==> src/rtl/alu_sched.sv <==
// Round-robin scheduler sharing one combinational ALU between two valid/ready requesters.
// Define ALU_SCHED_STATS_EN to add saturating per-requester grant counters (gnt0_cnt/gnt1_cnt).
module alu_sched #(
    parameter int WIDTH = 4
`ifdef ALU_SCHED_STATS_EN
    , parameter int CNT_W = 8
`endif
) (
    input  logic             clk,
    input  logic             rst,

    input  logic             req0_valid,
    output logic             req0_ready,
    input  logic [WIDTH-1:0] req0_a,
    input  logic [WIDTH-1:0] req0_b,
    input  logic [2:0]       req0_op,
    output logic             rsp0_valid,
    input  logic             rsp0_ready,
    output logic [WIDTH-1:0] rsp0_res,
    output logic             rsp0_car,
    output logic             rsp0_of,

    input  logic             req1_valid,
    output logic             req1_ready,
    input  logic [WIDTH-1:0] req1_a,
    input  logic [WIDTH-1:0] req1_b,
    input  logic [2:0]       req1_op,
    output logic             rsp1_valid,
    input  logic             rsp1_ready,
    output logic [WIDTH-1:0] rsp1_res,
    output logic             rsp1_car,
    output logic             rsp1_of,

    output logic [WIDTH-1:0] alu_a,
    output logic [WIDTH-1:0] alu_b,
    output logic [2:0]       alu_ctrl,
    input  logic [WIDTH-1:0] alu_res,
    input  logic             alu_car,
    input  logic             alu_of,

    output logic             busy
`ifdef ALU_SCHED_STATS_EN
    , output logic [CNT_W-1:0] gnt0_cnt
    , output logic [CNT_W-1:0] gnt1_cnt
`endif
);

    typedef enum logic [1:0] {
        IDLE = 2'd0,
        EXEC = 2'd1,
        RESP = 2'd2
    } state_t;

    state_t             state_q, state_d;
    logic               last_grant_q, last_grant_d;
    logic               owner_q, owner_d;
    logic [WIDTH-1:0]   a_q, a_d;
    logic [WIDTH-1:0]   b_q, b_d;
    logic [2:0]         op_q, op_d;
    logic [WIDTH-1:0]   res_q, res_d;
    logic               car_q, car_d;
    logic               of_q, of_d;

    logic grant;
    logic hs0, hs1;
    logic rsp_done;

    // Requester 1 wins only when requester 0 is idle or requester 0 was served last.
    assign grant = req1_valid & (~req0_valid | ~last_grant_q);
    assign hs0   = (state_q == IDLE) & req0_valid & ~grant;
    assign hs1   = (state_q == IDLE) & req1_valid &  grant;

    assign req0_ready = hs0;
    assign req1_ready = hs1;

    assign rsp0_valid = (state_q == RESP) & ~owner_q;
    assign rsp1_valid = (state_q == RESP) &  owner_q;
    assign rsp_done   = (rsp0_valid & rsp0_ready) | (rsp1_valid & rsp1_ready);

    // Both responders see the same result registers; only the owner's valid qualifies them.
    assign rsp0_res = res_q;
    assign rsp0_car = car_q;
    assign rsp0_of  = of_q;
    assign rsp1_res = res_q;
    assign rsp1_car = car_q;
    assign rsp1_of  = of_q;

    assign alu_a    = a_q;
    assign alu_b    = b_q;
    assign alu_ctrl = op_q;
    assign busy     = (state_q != IDLE);

    always_comb begin
        // NOTE: every signal gets a default first so no path leaves it unassigned (no latch).
        state_d      = state_q;
        last_grant_d = last_grant_q;
        owner_d      = owner_q;
        a_d          = a_q;
        b_d          = b_q;
        op_d         = op_q;
        res_d        = res_q;
        car_d        = car_q;
        of_d         = of_q;

        unique case (state_q)
            IDLE: begin
                if (hs0 || hs1) begin
                    a_d          = hs1 ? req1_a  : req0_a;
                    b_d          = hs1 ? req1_b  : req0_b;
                    op_d         = hs1 ? req1_op : req0_op;
                    owner_d      = hs1;
                    last_grant_d = hs1;
                    state_d      = EXEC;
                end
            end
            EXEC: begin
                res_d   = alu_res;
                car_d   = alu_car;
                of_d    = alu_of;
                state_d = RESP;
            end
            RESP: begin
                if (rsp_done) state_d = IDLE;
            end
            default: state_d = IDLE;
        endcase
    end

    always_ff @(posedge clk) begin
        // NOTE: sequential state uses non-blocking assignments so all registers update together.
        if (rst) begin
            state_q      <= IDLE;
            last_grant_q <= 1'b1;
            owner_q      <= 1'b0;
            a_q          <= '0;
            b_q          <= '0;
            op_q         <= '0;
            res_q        <= '0;
            car_q        <= 1'b0;
            of_q         <= 1'b0;
        end else begin
            state_q      <= state_d;
            last_grant_q <= last_grant_d;
            owner_q      <= owner_d;
            a_q          <= a_d;
            b_q          <= b_d;
            op_q         <= op_d;
            res_q        <= res_d;
            car_q        <= car_d;
            of_q         <= of_d;
        end
    end

`ifdef ALU_SCHED_STATS_EN
    logic [CNT_W-1:0] cnt0_q, cnt0_d;
    logic [CNT_W-1:0] cnt1_q, cnt1_d;

    // Counters stick at all-ones rather than wrapping.
    always_comb begin
        cnt0_d = cnt0_q;
        cnt1_d = cnt1_q;
        if (hs0 && (cnt0_q != '1)) cnt0_d = cnt0_q + CNT_W'(1);
        if (hs1 && (cnt1_q != '1)) cnt1_d = cnt1_q + CNT_W'(1);
    end

    always_ff @(posedge clk) begin
        if (rst) begin
            cnt0_q <= '0;
            cnt1_q <= '0;
        end else begin
            cnt0_q <= cnt0_d;
            cnt1_q <= cnt1_d;
        end
    end

    assign gnt0_cnt = cnt0_q;
    assign gnt1_cnt = cnt1_q;
`endif

endmodule

==> config.mk <==
export PLATFORM = asap7
export DESIGN_NAME = alu_sched
export DESIGN_NICKNAME = d
export VERILOG_FILES = /design/src/rtl/alu_sched.sv
export SDC_FILE = /design/constraint.sdc
export NUM_CORES = 1
export LEC_CHECK = 0
export ABC_CLOCK_PERIOD_IN_PS = 315
export BUFFER_PORTS_ARGS = -buffer_cell BUFx2_ASAP7_75t_R
export CORE_ASPECT_RATIO = 0.8
export CORE_MARGIN = 2
export CORE_UTILIZATION = 52
export CORNER = TC
export CTS_BUF_LIST = BUFx8_ASAP7_75t_R
export DETAILED_ROUTE_END_ITERATION = 16
export GPL_ROUTABILITY_DRIVEN = 1
export PLACE_DENSITY_LB_ADDON = 0.25
export SYNTH_ARGS = -nofsm -noshare
export SYNTH_HDL_FRONTEND = slang
export SYNTH_SLANG_ARGS = --single-unit
==> constraint.sdc <==
# times in ps, capacitances in fF
create_clock -name clk -period 315 [get_ports clk]
set_input_delay 15.75 -clock clk [delete_from_list [all_inputs] [get_ports clk]]
set_output_delay 15.75 -clock clk [all_outputs]
set_load 0.5 [all_outputs]
# After elaboration in Yosys (flattened, before gate mapping)
# Index checks and enable logic that the tools add are counted.
dict set report op_classes {
  mux 6
  reduce_logical 5
  n_eq_ne 4
  bitwise 15
}
# cell n
set ops {}
lappend ops {{$and A1 B1 Y1} 9}
lappend ops {{$mux W4} 2}
lappend ops {{$pmux W2 S3} 1}
lappend ops {{$mux W2} 2}
lappend ops {{$not A1 Y1} 4}
lappend ops {{$reduce_and A2 Y1} 2}
lappend ops {{$mux W3} 1}
lappend ops {{$eq A2 B1 Y1 const B} 1}
lappend ops {{$eq A2 B2 Y1 const B} 1}
lappend ops {{$logic_not A2 Y1} 1}
lappend ops {{$ne A2 B1 Y1 const B} 1}
lappend ops {{$ne A2 B2 Y1 const B} 1}
lappend ops {{$or A1 B1 Y1} 2}
lappend ops {{$reduce_bool A2 Y1} 1}
lappend ops {{$logic_or A1 B1 Y1} 1}
dict set report word_totals {
  output_inout_bits 28
  wordCells 39
  ff_bits 21
}

# Depth between registers and ports, before layout
# Gate-level depths: netlist (run 1).
dict set report logic_depth {
  depth_word 8
  depth_mapped 6
  depth_no_buf 5
}

# Worst setup path before layout (run 1)
# OpenSTA, ideal clock, no wires.
dict set report synth_path {
  path_kind {register to register}
  from {register state_q[1]}
  to {register a_q[3] (netlist: alu_a[3])}
  required_time_ps 297.5
  n_path_buf 2
  path_stages_with_launch 6
  arrival_time_ps 182.8
  synth_period_minus_slack_ps 200.3
  path_slack_ps 114.7
  setup_ps 17.5
  cell_sequence {DFFHQNx1 -> AND3x1 -> BUFx6f -> BUFx8 -> AO21x1 -> OA21x2}
}
dict set report synth_via {
  elab_chain_cells 5
}
# item line_no
set synth_rtl {}
lappend synth_rtl {{start: declaration} 54} ;# state_t state_q, state_d;
lappend synth_rtl {{start signal: assignment} 142} ;# state_q <= state_d;
lappend synth_rtl {{$logic_not A2 Y1 (*)} {70, 71, 105}}
lappend synth_rtl {{$and A1 B1 Y1, on equally long branches (2 in a row)} {70, 71}}
lappend synth_rtl {{$logic_or A1 B1 Y1} 107} ;# if (hs0 || hs1) begin
lappend synth_rtl {{$reduce_and A2 Y1 (no line)} --}
lappend synth_rtl {{end signal: assignment} 135} ;# a_q <= '0;
lappend synth_rtl {{end signal: assignment} 145} ;# a_q <= a_d;
lappend synth_rtl {{end: declaration} 57} ;# logic [WIDTH-1:0] a_q, a_d;
# Every way passes the cells marked *; elsewhere a longest branch is shown, timed or not.
# A chain may end at the register's enable or synchronous reset.

# Final worst setup path (run 1)
dict set report layout_path {
  from {register state_q[0]}
  to {output req1_ready}
}
dict set report layout_via {
  elab_chain_cells 3
}
# item line_no
set layout_rtl {}
lappend layout_rtl {{$logic_not A2 Y1} 71} ;# assign hs1 = (state_q == IDLE) & req1_valid & grant;
lappend layout_rtl {{$and A1 B1 Y1 (2 in a row)} 71}
lappend layout_rtl {{end: declaration} 24} ;# output logic req1_ready,
# Every way passes these cells.

==> qor.csv, run 1 <==
stage;metric;value;unit
outcome;outcome;completed;
clocking;worst skew pair latency;45;ps
clocking;Clk pin slew, worst setup/hold paths;16;ps
setup_path;worst-path fanout max;15;
synth;Syn Inst Count;132;
timing;fin crit period;255;ps
layout;Final Net Count;220;
timing;Min Hold Slack;1.16;ps
routing;Detailed Route WL;380;um
routing;Vias;1234;
setup_path;crit path buf inv count;2;
routing;wire length per cell;1.74;um
clocking;Max Buffers Root-to-Sink;2;
timing;Setup Skew;1.28;ps
power;VDD IR-drop max;3.09;mV
layout;area of the multi-input gates;7.13;um^2
layout;commonest non-fill, non-tap cell in the layout;BUFx2;
setup_path;Worst Setup Start Kind;flop;
power;total power;0.000219;W
placement;Routability Congestion;0.521;
floorplan;Starting Density;56.7;%
power;Leakage;18.1;nW
clocking;clk sink count;21;
routing;Post-DRT Antenna Nets;0;
layout;antenna diode count;0;
synth;Cell Area, Synth;15.7;um^2
timing;Slew Limit Headroom;60.2;%
min_path;worst hold endpoint;last_grant_q;
setup_path;slowest stage cell, crit path;DFFHQNx1;
placement;detailed placement HPWL;314;um
synth;Synth Warn #;1;
timing;setup TNS;0;ps
routing;vias per cell;5.63;
floorplan;die width;10.1;um
clocking;H-tree depth;1;
grt;vias in the first global route;1165;
setup_path;FF-to-FF Start;state_q[0];
synth;Seq/Total Area, Yosys;38.9;%
layout;Area Overhead vs Synth;30.4;%
floorplan;Die H;8.92;um
setup_path;Reg2Reg Depth;5;
setup_path;CP arrival;239;ps
placement;PortBufs;61;
setup_path;crit path kind;flop to primary output;
grt;GRT Util Overall;5.10;%
routing;First-pass DRT Iterations;4;
min_path;Hold Startpoint;rst;
clocking;CTS Buf Count;3;
timing;Setup Viol. Count Final;0;
clocking;CTS tree;done;
routing;# DRC;0;
routing;DRT iter0 DRCs;38;
setup_path;slowest stage delay, CP;64;ps
timing;unrepaired setup endpoints after global routing;no;
min_path;hold path cells;2;
clocking;post-CTS resize count;0;
synth;syn_nets;166;
synth;#FFs+latches synth;21;
min_path;worst hold-check path type;primary input to flop;
synth;syn_area_per_cell;0.119;um^2
setup_path;critical path cell sequence;NAND2x2, AO211x2, INVx2, BUFx2;
floorplan;Placeable Area;27.8;um^2
synth;Unique masters post-synth;20;
setup_path;CP delay by family, top;flip-flops;
layout;ratio of cells with drive above 1 in the final layout;55.1;%
clocking;hold_buf cts;0;
layout;post-route insts no fill;219;
clocking;setup bufs post-CTS;0;
layout;Fillers;142;
placement;placed insts;215;
setup_path;CP Data Required Time;299;ps
floorplan;Rows;17;
floorplan;I/O pin count;62;
grt;largest net degree at the start of global routing;27;
timing;Max Slew Vio Count;0;
setup_path;r2r setup slk;94;ps
clocking;clk root buf;BUFx8;
timing;Tcrit/Tclk final;81.0;%
setup_path;FF-to-FF End;alu_b[1];
floorplan;DIE AREA;90.5;um^2
layout;most frequent cells in the layout;BUFx2, OA21x2, INVx1;
grt;first-pass GRT wire length;583;um
timing;fmax;3.92;GHz
power;Power Dens Cells;10700;nW/um^2
timing;final hold vios;0;
timing;Slew @ Worst Pin;127;ps
job;maxcap violations;0;
grt;gr ovfl total;0;
setup_path;crit path capture type;primary output;
layout;Sequential Area;6.12;um^2
==> worst max-delay path by stage <==
stage                     from         end  cells past startpoint  slack, ps
global route        state_q[0]  req1_ready                      4         50
CTS                 state_q[0]  req0_ready                      4         59
finish              state_q[0]  req1_ready                      4         60
detailed placement  state_q[1]    alu_b[2]                      5         97
floorplan           state_q[1]    alu_a[3]                      5        115
global placement    state_q[1]    alu_b[2]                      5        101
==> state kept, by name, summed over array words and instances, names as in the netlist <==
register and flops:
alu_a 4, alu_b 4, rsp0_res 4, alu_ctrl 3, state_q 2, last_grant_q 1, owner_q 1, rsp0_car 1
rsp0_of 1
==> final cells by class <==
class                      count  share of cell area (%)
clock inverter                 1                   0.284
clock buffer                   3                    2.56
sequential                    21                    29.9
tap                           34                    4.83
multi-input combinational     73                    34.8
timing repair buffer          63                    22.5
inverter                      24                    5.19
==> Yosys cell counts <==
master | instances | share of area [%]
NAND2x1 | 2 | 1.1
AND2x2 | 1 | 0.56
INVx2 | 1 | 0.37
OA21x2 | 24 | 16
AO211x2 | 1 | 1.5
BUFx6f | 1 | 0.93
BUFx2 | 9 | 4.2
OR3x1 | 7 | 3.9
BUFx3 | 2 | 1.1
AO21x1 | 12 | 6.7
NOR2x1 | 13 | 7.2
DFFHQNx1 | 21 | 39
AND4x1 | 1 | 0.65
BUFx12f | 1 | 1.7
OR2x2 | 1 | 0.56
INVx1 | 23 | 6.4
BUFx8 | 1 | 1.1
AND3x1 | 4 | 2.2
OA211x2 | 6 | 4.4
NAND2x2 | 1 | 0.93
==> per-stage QoR <==
stage | setup slack, ps | util [%] | area (um^2)
6_report | 59.8 | 73.9 | 20.5
5_1_grt | 50.5 | 73.9 | 20.5
4_1_cts | 59.3 | 73.9 | 20.5
3_5_place_dp | 96.8 | 71.8 | 19.9
3_3_place_gp | 101 | 71.8 | 19.9
2_1_floorplan | 115 | - | 15.7
==> metal layers <==
metal | GRT usage (%) | routed length [um]
M7 | 0 | 0
M6 | 0 | 0
M5 | 1.98 | 29
M4 | 3.63 | 50
M3 | 9.52 | 163
M2 | 9.91 | 135
==> cell families after synthesis <==
| kind of cell | share of synthesized area, % |
|---|---|
| AO/OA/AOI/OAI | 28.2 |
| AND/OR/NAND/NOR | 17.1 |
| buffers and inverters | 15.8 |
| flip-flops | 38.9 |
==> where the power goes <==
| part | internal, W | total [W] | switching, W |
|---|---|---|---|
| combinational | 0.0000359 | 0.0000622 | 0.0000264 |
| clock | 0.0000333 | 0.0000592 | 0.0000259 |
| sequential | 0.0000921 | 0.0000978 | 0.00000569 |
No activity file was read; power rests on OpenSTA's default activity.
==> run 2: changes to the inputs <==
Settings changed: ABC_CLOCK_PERIOD_IN_PS 315 to 220, CORE_UTILIZATION 52 to 43.
Clock period 315 ps to 220 ps, I/O delays scaled along.
==> qor.csv, run 2 (synthesis gave the netlist of run 1 again) <==
stage;metric;value;unit
power;VDD IR-drop max;4.56;mV
grt;first-pass GRT wire length;646;um
layout;Area Overhead vs Synth;39.5;%
layout;most frequent cells in the layout;BUFx2, OA21x2, INVx1;
timing;Min Hold Slack;4.81;ps
timing;Max Slew Vio Count;0;
setup_path;crit path capture type;primary output;
timing;Setup Skew;1.57;ps
setup_path;Worst Setup Start Kind;flop;
timing;Slew @ Worst Pin;128;ps
routing;Post-DRT Antenna Nets;0;
setup_path;crit path buf inv count;2;
clocking;clk root buf;BUFx8;
min_path;worst hold-check path type;primary input to flop;
power;Leakage;20.3;nW
grt;GRT Util Overall;4.99;%
routing;First-pass DRT Iterations;4;
placement;detailed placement HPWL;330;um
layout;Final Net Count;232;
setup_path;FF-to-FF End;alu_a[3];
clocking;Max Buffers Root-to-Sink;2;
power;Power Dens Cells;14800;nW/um^2
timing;fin crit period;215;ps
routing;wire length per cell;1.74;um
clocking;clk sink count;21;
grt;largest net degree at the start of global routing;22;
timing;setup TNS;0;ps
job;maxcap violations;0;
min_path;worst hold endpoint;alu_a[0];
timing;final hold vios;0;
floorplan;DIE AREA;101;um^2
clocking;Clk pin slew, worst setup/hold paths;16;ps
setup_path;FF-to-FF Start;state_q[0];
layout;ratio of cells with drive above 1 in the final layout;58.4;%
routing;vias per cell;5.65;
timing;unrepaired setup endpoints after global routing;no;
outcome;outcome;completed;
clocking;CTS tree;done;
setup_path;crit path kind;flop to primary output;
timing;Tcrit/Tclk final;97.8;%
clocking;CTS Buf Count;3;
routing;Detailed Route WL;410;um
grt;vias in the first global route;1293;
grt;gr ovfl total;0;
floorplan;Placeable Area;34.4;um^2
setup_path;worst-path fanout max;3;
setup_path;CP delay by family, top;flip-flops;
floorplan;I/O pin count;62;
clocking;worst skew pair latency;45;ps
setup_path;CP Data Required Time;209;ps
setup_path;slowest stage delay, CP;59;ps
setup_path;Reg2Reg Depth;6;
layout;commonest non-fill, non-tap cell in the layout;BUFx2;
min_path;Hold Startpoint;req1_a[0];
timing;Setup Viol. Count Final;0;
layout;antenna diode count;0;
floorplan;die width;10.8;um
timing;fmax;4.65;GHz
min_path;hold path cells;3;
setup_path;critical path cell sequence;AND3x1, BUFx10, OA21x2, BUFx2;
placement;PortBufs;61;
setup_path;CP arrival;204;ps
placement;Routability Congestion;0.528;
power;total power;0.000326;W
setup_path;slowest stage cell, crit path;DFFHQNx1;
floorplan;Die H;9.41;um
routing;# DRC;0;
clocking;H-tree depth;1;
setup_path;r2r setup slk;10;ps
timing;Slew Limit Headroom;60.0;%
routing;DRT iter0 DRCs;29;
floorplan;Starting Density;45.8;%
floorplan;Rows;19;
routing;Vias;1328;
==> run 2: cell types whose count changed in the layout (fill, tap and decap cells not counted) <==
cell / previous run / this run
BUFx3: 2 / 9
BUFx6f: 0 / 2
BUFx10: 0 / 1
BUFx2: 61 / 62
BUFx4: 0 / 1
INVx1: 23 / 22
INVx3: 0 / 1
==> run 2: how the worst max path moves through the flow <==
stage                           from  slack (ps)  cells past startpoint          to
final                     state_q[0]           5                      4  req0_ready
after global placement    state_q[0]          24                      4    rsp0_car
after CTS                 state_q[0]         0.5                      5  req1_ready
after global routing      state_q[0]         0.3                      5  req1_ready
after floorplan           state_q[1]          20                      5    alu_a[3]
after detailed placement  state_q[0]          21                      5    alu_b[0]
==> run 2: cell type report <==
| class | count | area, um^2 |
|---|---|---|
| tap | 38 | 1.11 |
| fill | 208 | 12.4 |
| inverter | 24 | 1.09 |
| clock buffer | 3 | 0.525 |
| clock inverter | 1 | 0.0583 |
| multi-input combinational | 73 | 7.13 |
| sequential | 21 | 6.12 |
| timing repair buffer | 75 | 5.90 |
==> run 2: worst register-to-register path: stages (launching register included) <==
cell and delay (ps):
DFFHQNx1 59, AND3x1 36, BUFx10 26, BUFx6f 23
NOR2x1 15, AO21x1 24, OA21x2 24
==> run 2: through the flow <==
step | area, um^2 | utilization [%] | setup WS (ps) | std cells
finish | 21.9 | 63.9 | 4.79 | 235
global route | 21.9 | 63.9 | 0.298 | 235
CTS | 21.7 | 63.0 | 0.472 | 232
detailed placement | 20.4 | 59.5 | 21.1 | 222
global placement | 20.4 | 59.5 | 24.5 | 222
floorplan | 15.7 | - | 19.7 | 132
==> run 2: timing repair <==
| action | 4_1_cts | 5_1_grt |
|---|---|---|
| pin swaps | 2 | 1 |
| gates cloned | 1 | 0 |
| resized for setup | 2 | 2 |
| hold buffers | 2 | 0 |
| setup endpoints to repair | 1 | 3 |
| endpoints found under the hold margin | 2 | 0 |
| setup buffers | 3 | 3 |
==> run 2: power by group <==
group	internal (W)	leakage (nW)	switching (W)
clock	0.0000476	0.767	0.0000361
combinational	0.0000609	14.8	0.0000416
sequential	0.000132	4.73	0.00000743
==> run 2: routing by layer <==
layer / wire, um / GRT usage, % / up-vias
M1: - / - / 550
M2: 150 / 9.94 / 636
M3: 175 / 9.11 / 104
M4: 44 / 3.05 / 38
M5: 39 / 2.48 / 0
M6: 0 / 0 / 0
M7: 0 / 0 / -
==> run 3: changes to the inputs <==
Settings changed: ABC_AREA from default to 1, CORE_UTILIZATION 43 to 45.
==> qor.csv, run 3 <==
stage;metric;value;unit
outcome;outcome;completed;
setup_path;slowest stage cell, crit path;DFFHQNx1;
layout;Fillers;236;
routing;vias per cell;5.44;
power;clock power share;24.4;%
synth;top cell type's share of synthesized area;32.9;%
layout;ratio of cells with drive above 1 in the final layout;41.5;%
timing;Slew @ Worst Pin;58.2;ps
routing;Post-DRT Antenna Nets;0;
synth;syn_nets;199;
synth;Synth area leader;DFFHQNx1;
floorplan;DIE AREA;109;um^2
job;maxcap violations;0;
floorplan;I/O pin count;62;
layout;Sequential Area;6.12;um^2
synth;XOR/XNOR Fraction of Synth Area;0;%
clocking;Clk pin slew, worst setup/hold paths;16;ps
floorplan;Placeable Area;38.5;um^2
layout;Area Overhead vs Synth;34.5;%
synth;main combinational cell family by area after synthesis;simple AND/OR/NAND/NOR gates;
timing;final hold vios;0;
synth;area share of fa/ha/maj cells after synthesis;0;%
clocking;worst skew pair latency;45;ps
floorplan;Die H;9.75;um
power;Net Sw Power;0.000105;W
power;sw frac;30.7;%
synth;Cell Area, Synth;18.6;um^2
synth;Post-synth ARST share;0;%
setup_path;crit path kind;flop to primary output;
timing;Min Hold Slack;0.675;ps
layout;Final Net Count;271;
setup_path;Setup crit start;state_q[1];
placement;placed insts;259;
layout;area of the multi-input gates;8.82;um^2
setup_path;slowest stage delay, CP;65;ps
timing;fmax;4.68;GHz
layout;post-route insts no fill;276;
grt;first-pass GRT wire length;671;um
placement;DP Area;23.3;um^2
timing;Setup Viol. Count Final;0;
synth;Seq/Total Area, Yosys;32.9;%
power;Internal Power;0.000237;W
placement;detailed placement HPWL;343;um
power;part of the power in combinational logic;35.3;%
placement;Routability Congestion;0.521;
setup_path;Worst Setup EP;busy;
layout;commonest non-fill, non-tap cell in the layout;BUFx2;
timing;Slew Limit Headroom;81.8;%
grt;vias in the first global route;1366;
setup_path;critical path cell sequence;NAND2x2, BUFx4f, BUFx2;
floorplan;die width;11.2;um
floorplan;Rows;20;
synth;top cells by instance count after synthesis;INVx1, NAND2x1, DFFHQNx1;
synth;most numerous cell in the Yosys netlist;INVx1;
synth;Simple-Gate Fraction of Synth Area;25.1;%
floorplan;Starting Density;48.4;%
grt;GRT Util Overall;4.77;%
clocking;CTS Buf Count;3;
grt;gr ovfl total;0;
setup_path;crit path capture type;primary output;
clocking;clk root buf;BUFx8;
timing;unrepaired setup endpoints after global routing;no;
synth;Synth Warn #;1;
power;Sequential Power Share;40.3;%
routing;wire length per cell;1.53;um
synth;top_reg_cell synth;DFFHQNx1;
routing;First-pass DRT Iterations;2;
setup_path;FF-to-FF Start;state_q[1];
power;VDD IR-drop max;5.40;mV
synth;#FFs+latches synth;21;
layout;most frequent cells in the layout;BUFx2, INVx1, NAND2x1;
setup_path;worst-path fanout max;10;
clocking;Max Buffers Root-to-Sink;2;
setup_path;CP arrival;203;ps
synth;largest cells by area after synthesis;DFFHQNx1, NAND2x1, INVx1, OAI22x1, AOI21x1;
synth;Unique masters post-synth;23;
timing;Tcrit/Tclk final;97.2;%
setup_path;CP delay by family, top;flip-flops;
layout;antenna diode count;0;
setup_path;Reg2Reg Depth;6;
timing;Setup Skew;1.82;ps
layout;final instance area;25.0;um^2
setup_path;Worst Setup Start Kind;flop;
power;total power;0.000341;W
clocking;clk sink count;21;
synth;Syn Inst Count;165;
grt;largest net degree at the start of global routing;14;
routing;DRT iter0 DRCs;25;
clocking;H-tree depth;1;
routing;Vias;1502;
setup_path;crit path buf inv count;2;
synth;Compound-Gate Fraction of Synth Area;22.2;%
clocking;CTS tree;done;
setup_path;CP Depth;3;
routing;# DRC;0;
placement;PortBufs;61;
setup_path;FF-to-FF End;owner_q;
min_path;worst hold-check path type;primary input to flop;
routing;Detailed Route WL;422;um
timing;setup TNS;0;ps
power;Leakage;21.0;nW
timing;fin crit period;214;ps
synth;syn_area_per_cell;0.113;um^2
setup_path;r2r setup slk;12;ps
setup_path;CP Data Required Time;209;ps
power;Power Dens Cells;13600;nW/um^2
timing;Max Slew Vio Count;0;
==> run 3: cell types whose count changed in the layout (fill, tap and decap cells not counted), sizes merged, moves of 2 or more <==
cell	delta
NOR2	-10
OR3	-6
AOI21	+12
NAND2	+37
AND3	-2
AO21	-10
INV	+23
OA21	-24
BUF	+6
OAI22	+11
==> run 3: power by group through the flow <==
stage           logic, W  registers, W  clock network (W)
6_report        0.000121      0.000137          0.0000835
5_1_grt         0.000128      0.000138          0.0000872
4_1_cts         0.000122      0.000138          0.0000847
3_5_place_dp    0.000114      0.000141                  0
3_3_place_gp    0.000114      0.000141                  0
2_1_floorplan  0.0000862      0.000141                  0
==> run 3: worst min-delay path by stage <==
stage	from	to	slack (ps)	cells past startpoint
after floorplan	rsp1_ready	state_q[1]	24	3
after global placement	rst	alu_a[1]	35	2
after detailed placement	rst	alu_a[1]	35	2
after CTS	rst	alu_a[1]	0.4	3
after global routing	rst	alu_ctrl[0]	3	3
final	rst	alu_a[1]	0.7	3
==> run 3: cell families (layout without fill, tap and decap cells) <==
logic type             after synthesis  in the layout
AO/OA/AOI/OAI                       33             33
AND/OR/NAND/NOR                     50             50
buffers and inverters               61            132
flip-flops                          21             21
==> run 3: area by class of cell <==
cell class	instances	share of cell area (%)
multi-input combinational	83	35.2
timing repair buffer	81	25.0
sequential	21	24.5
inverter	47	8.33
tap	40	4.66
clock buffer	3	2.10
clock inverter	1	0.175
==> run 3: worst reg2reg max path: stages, from the launching register on <==
cell and delay, ps:
DFFHQNx1 65, BUFx3 28, NAND3x1 16, BUFx6f 20, BUFx6f 24, AO21x1 27
AND2x4 19
==> run 3: layer usage <==
| metal | track usage, % | up-vias | wire, um |
|---|---|---|---|
| M7 | 0 | - | 0 |
| M6 | 0 | 0 | 0 |
| M5 | 2.15 | 0 | 33 |
| M4 | 3.12 | 40 | 51 |
| M3 | 7.98 | 99 | 174 |
| M2 | 10.4 | 733 | 163 |
| M1 | - | 630 | - |
==> run 3: through the flow <==
step	utilization [%]	worst slack, ps
detailed placement	60.5	11.6
global route	65.0	0.514
CTS	64.9	0.719
global placement	60.5	13.4
floorplan	-	8.34
finish	65.0	6.21
==> run 3: timing repair <==
item	CTS	global route
setup buffers	4	0
setup endpoints to repair	3	2
hold endpoints to repair	11	0
pin swaps	1	1
hold buffers	9	0
resized for setup	2	2
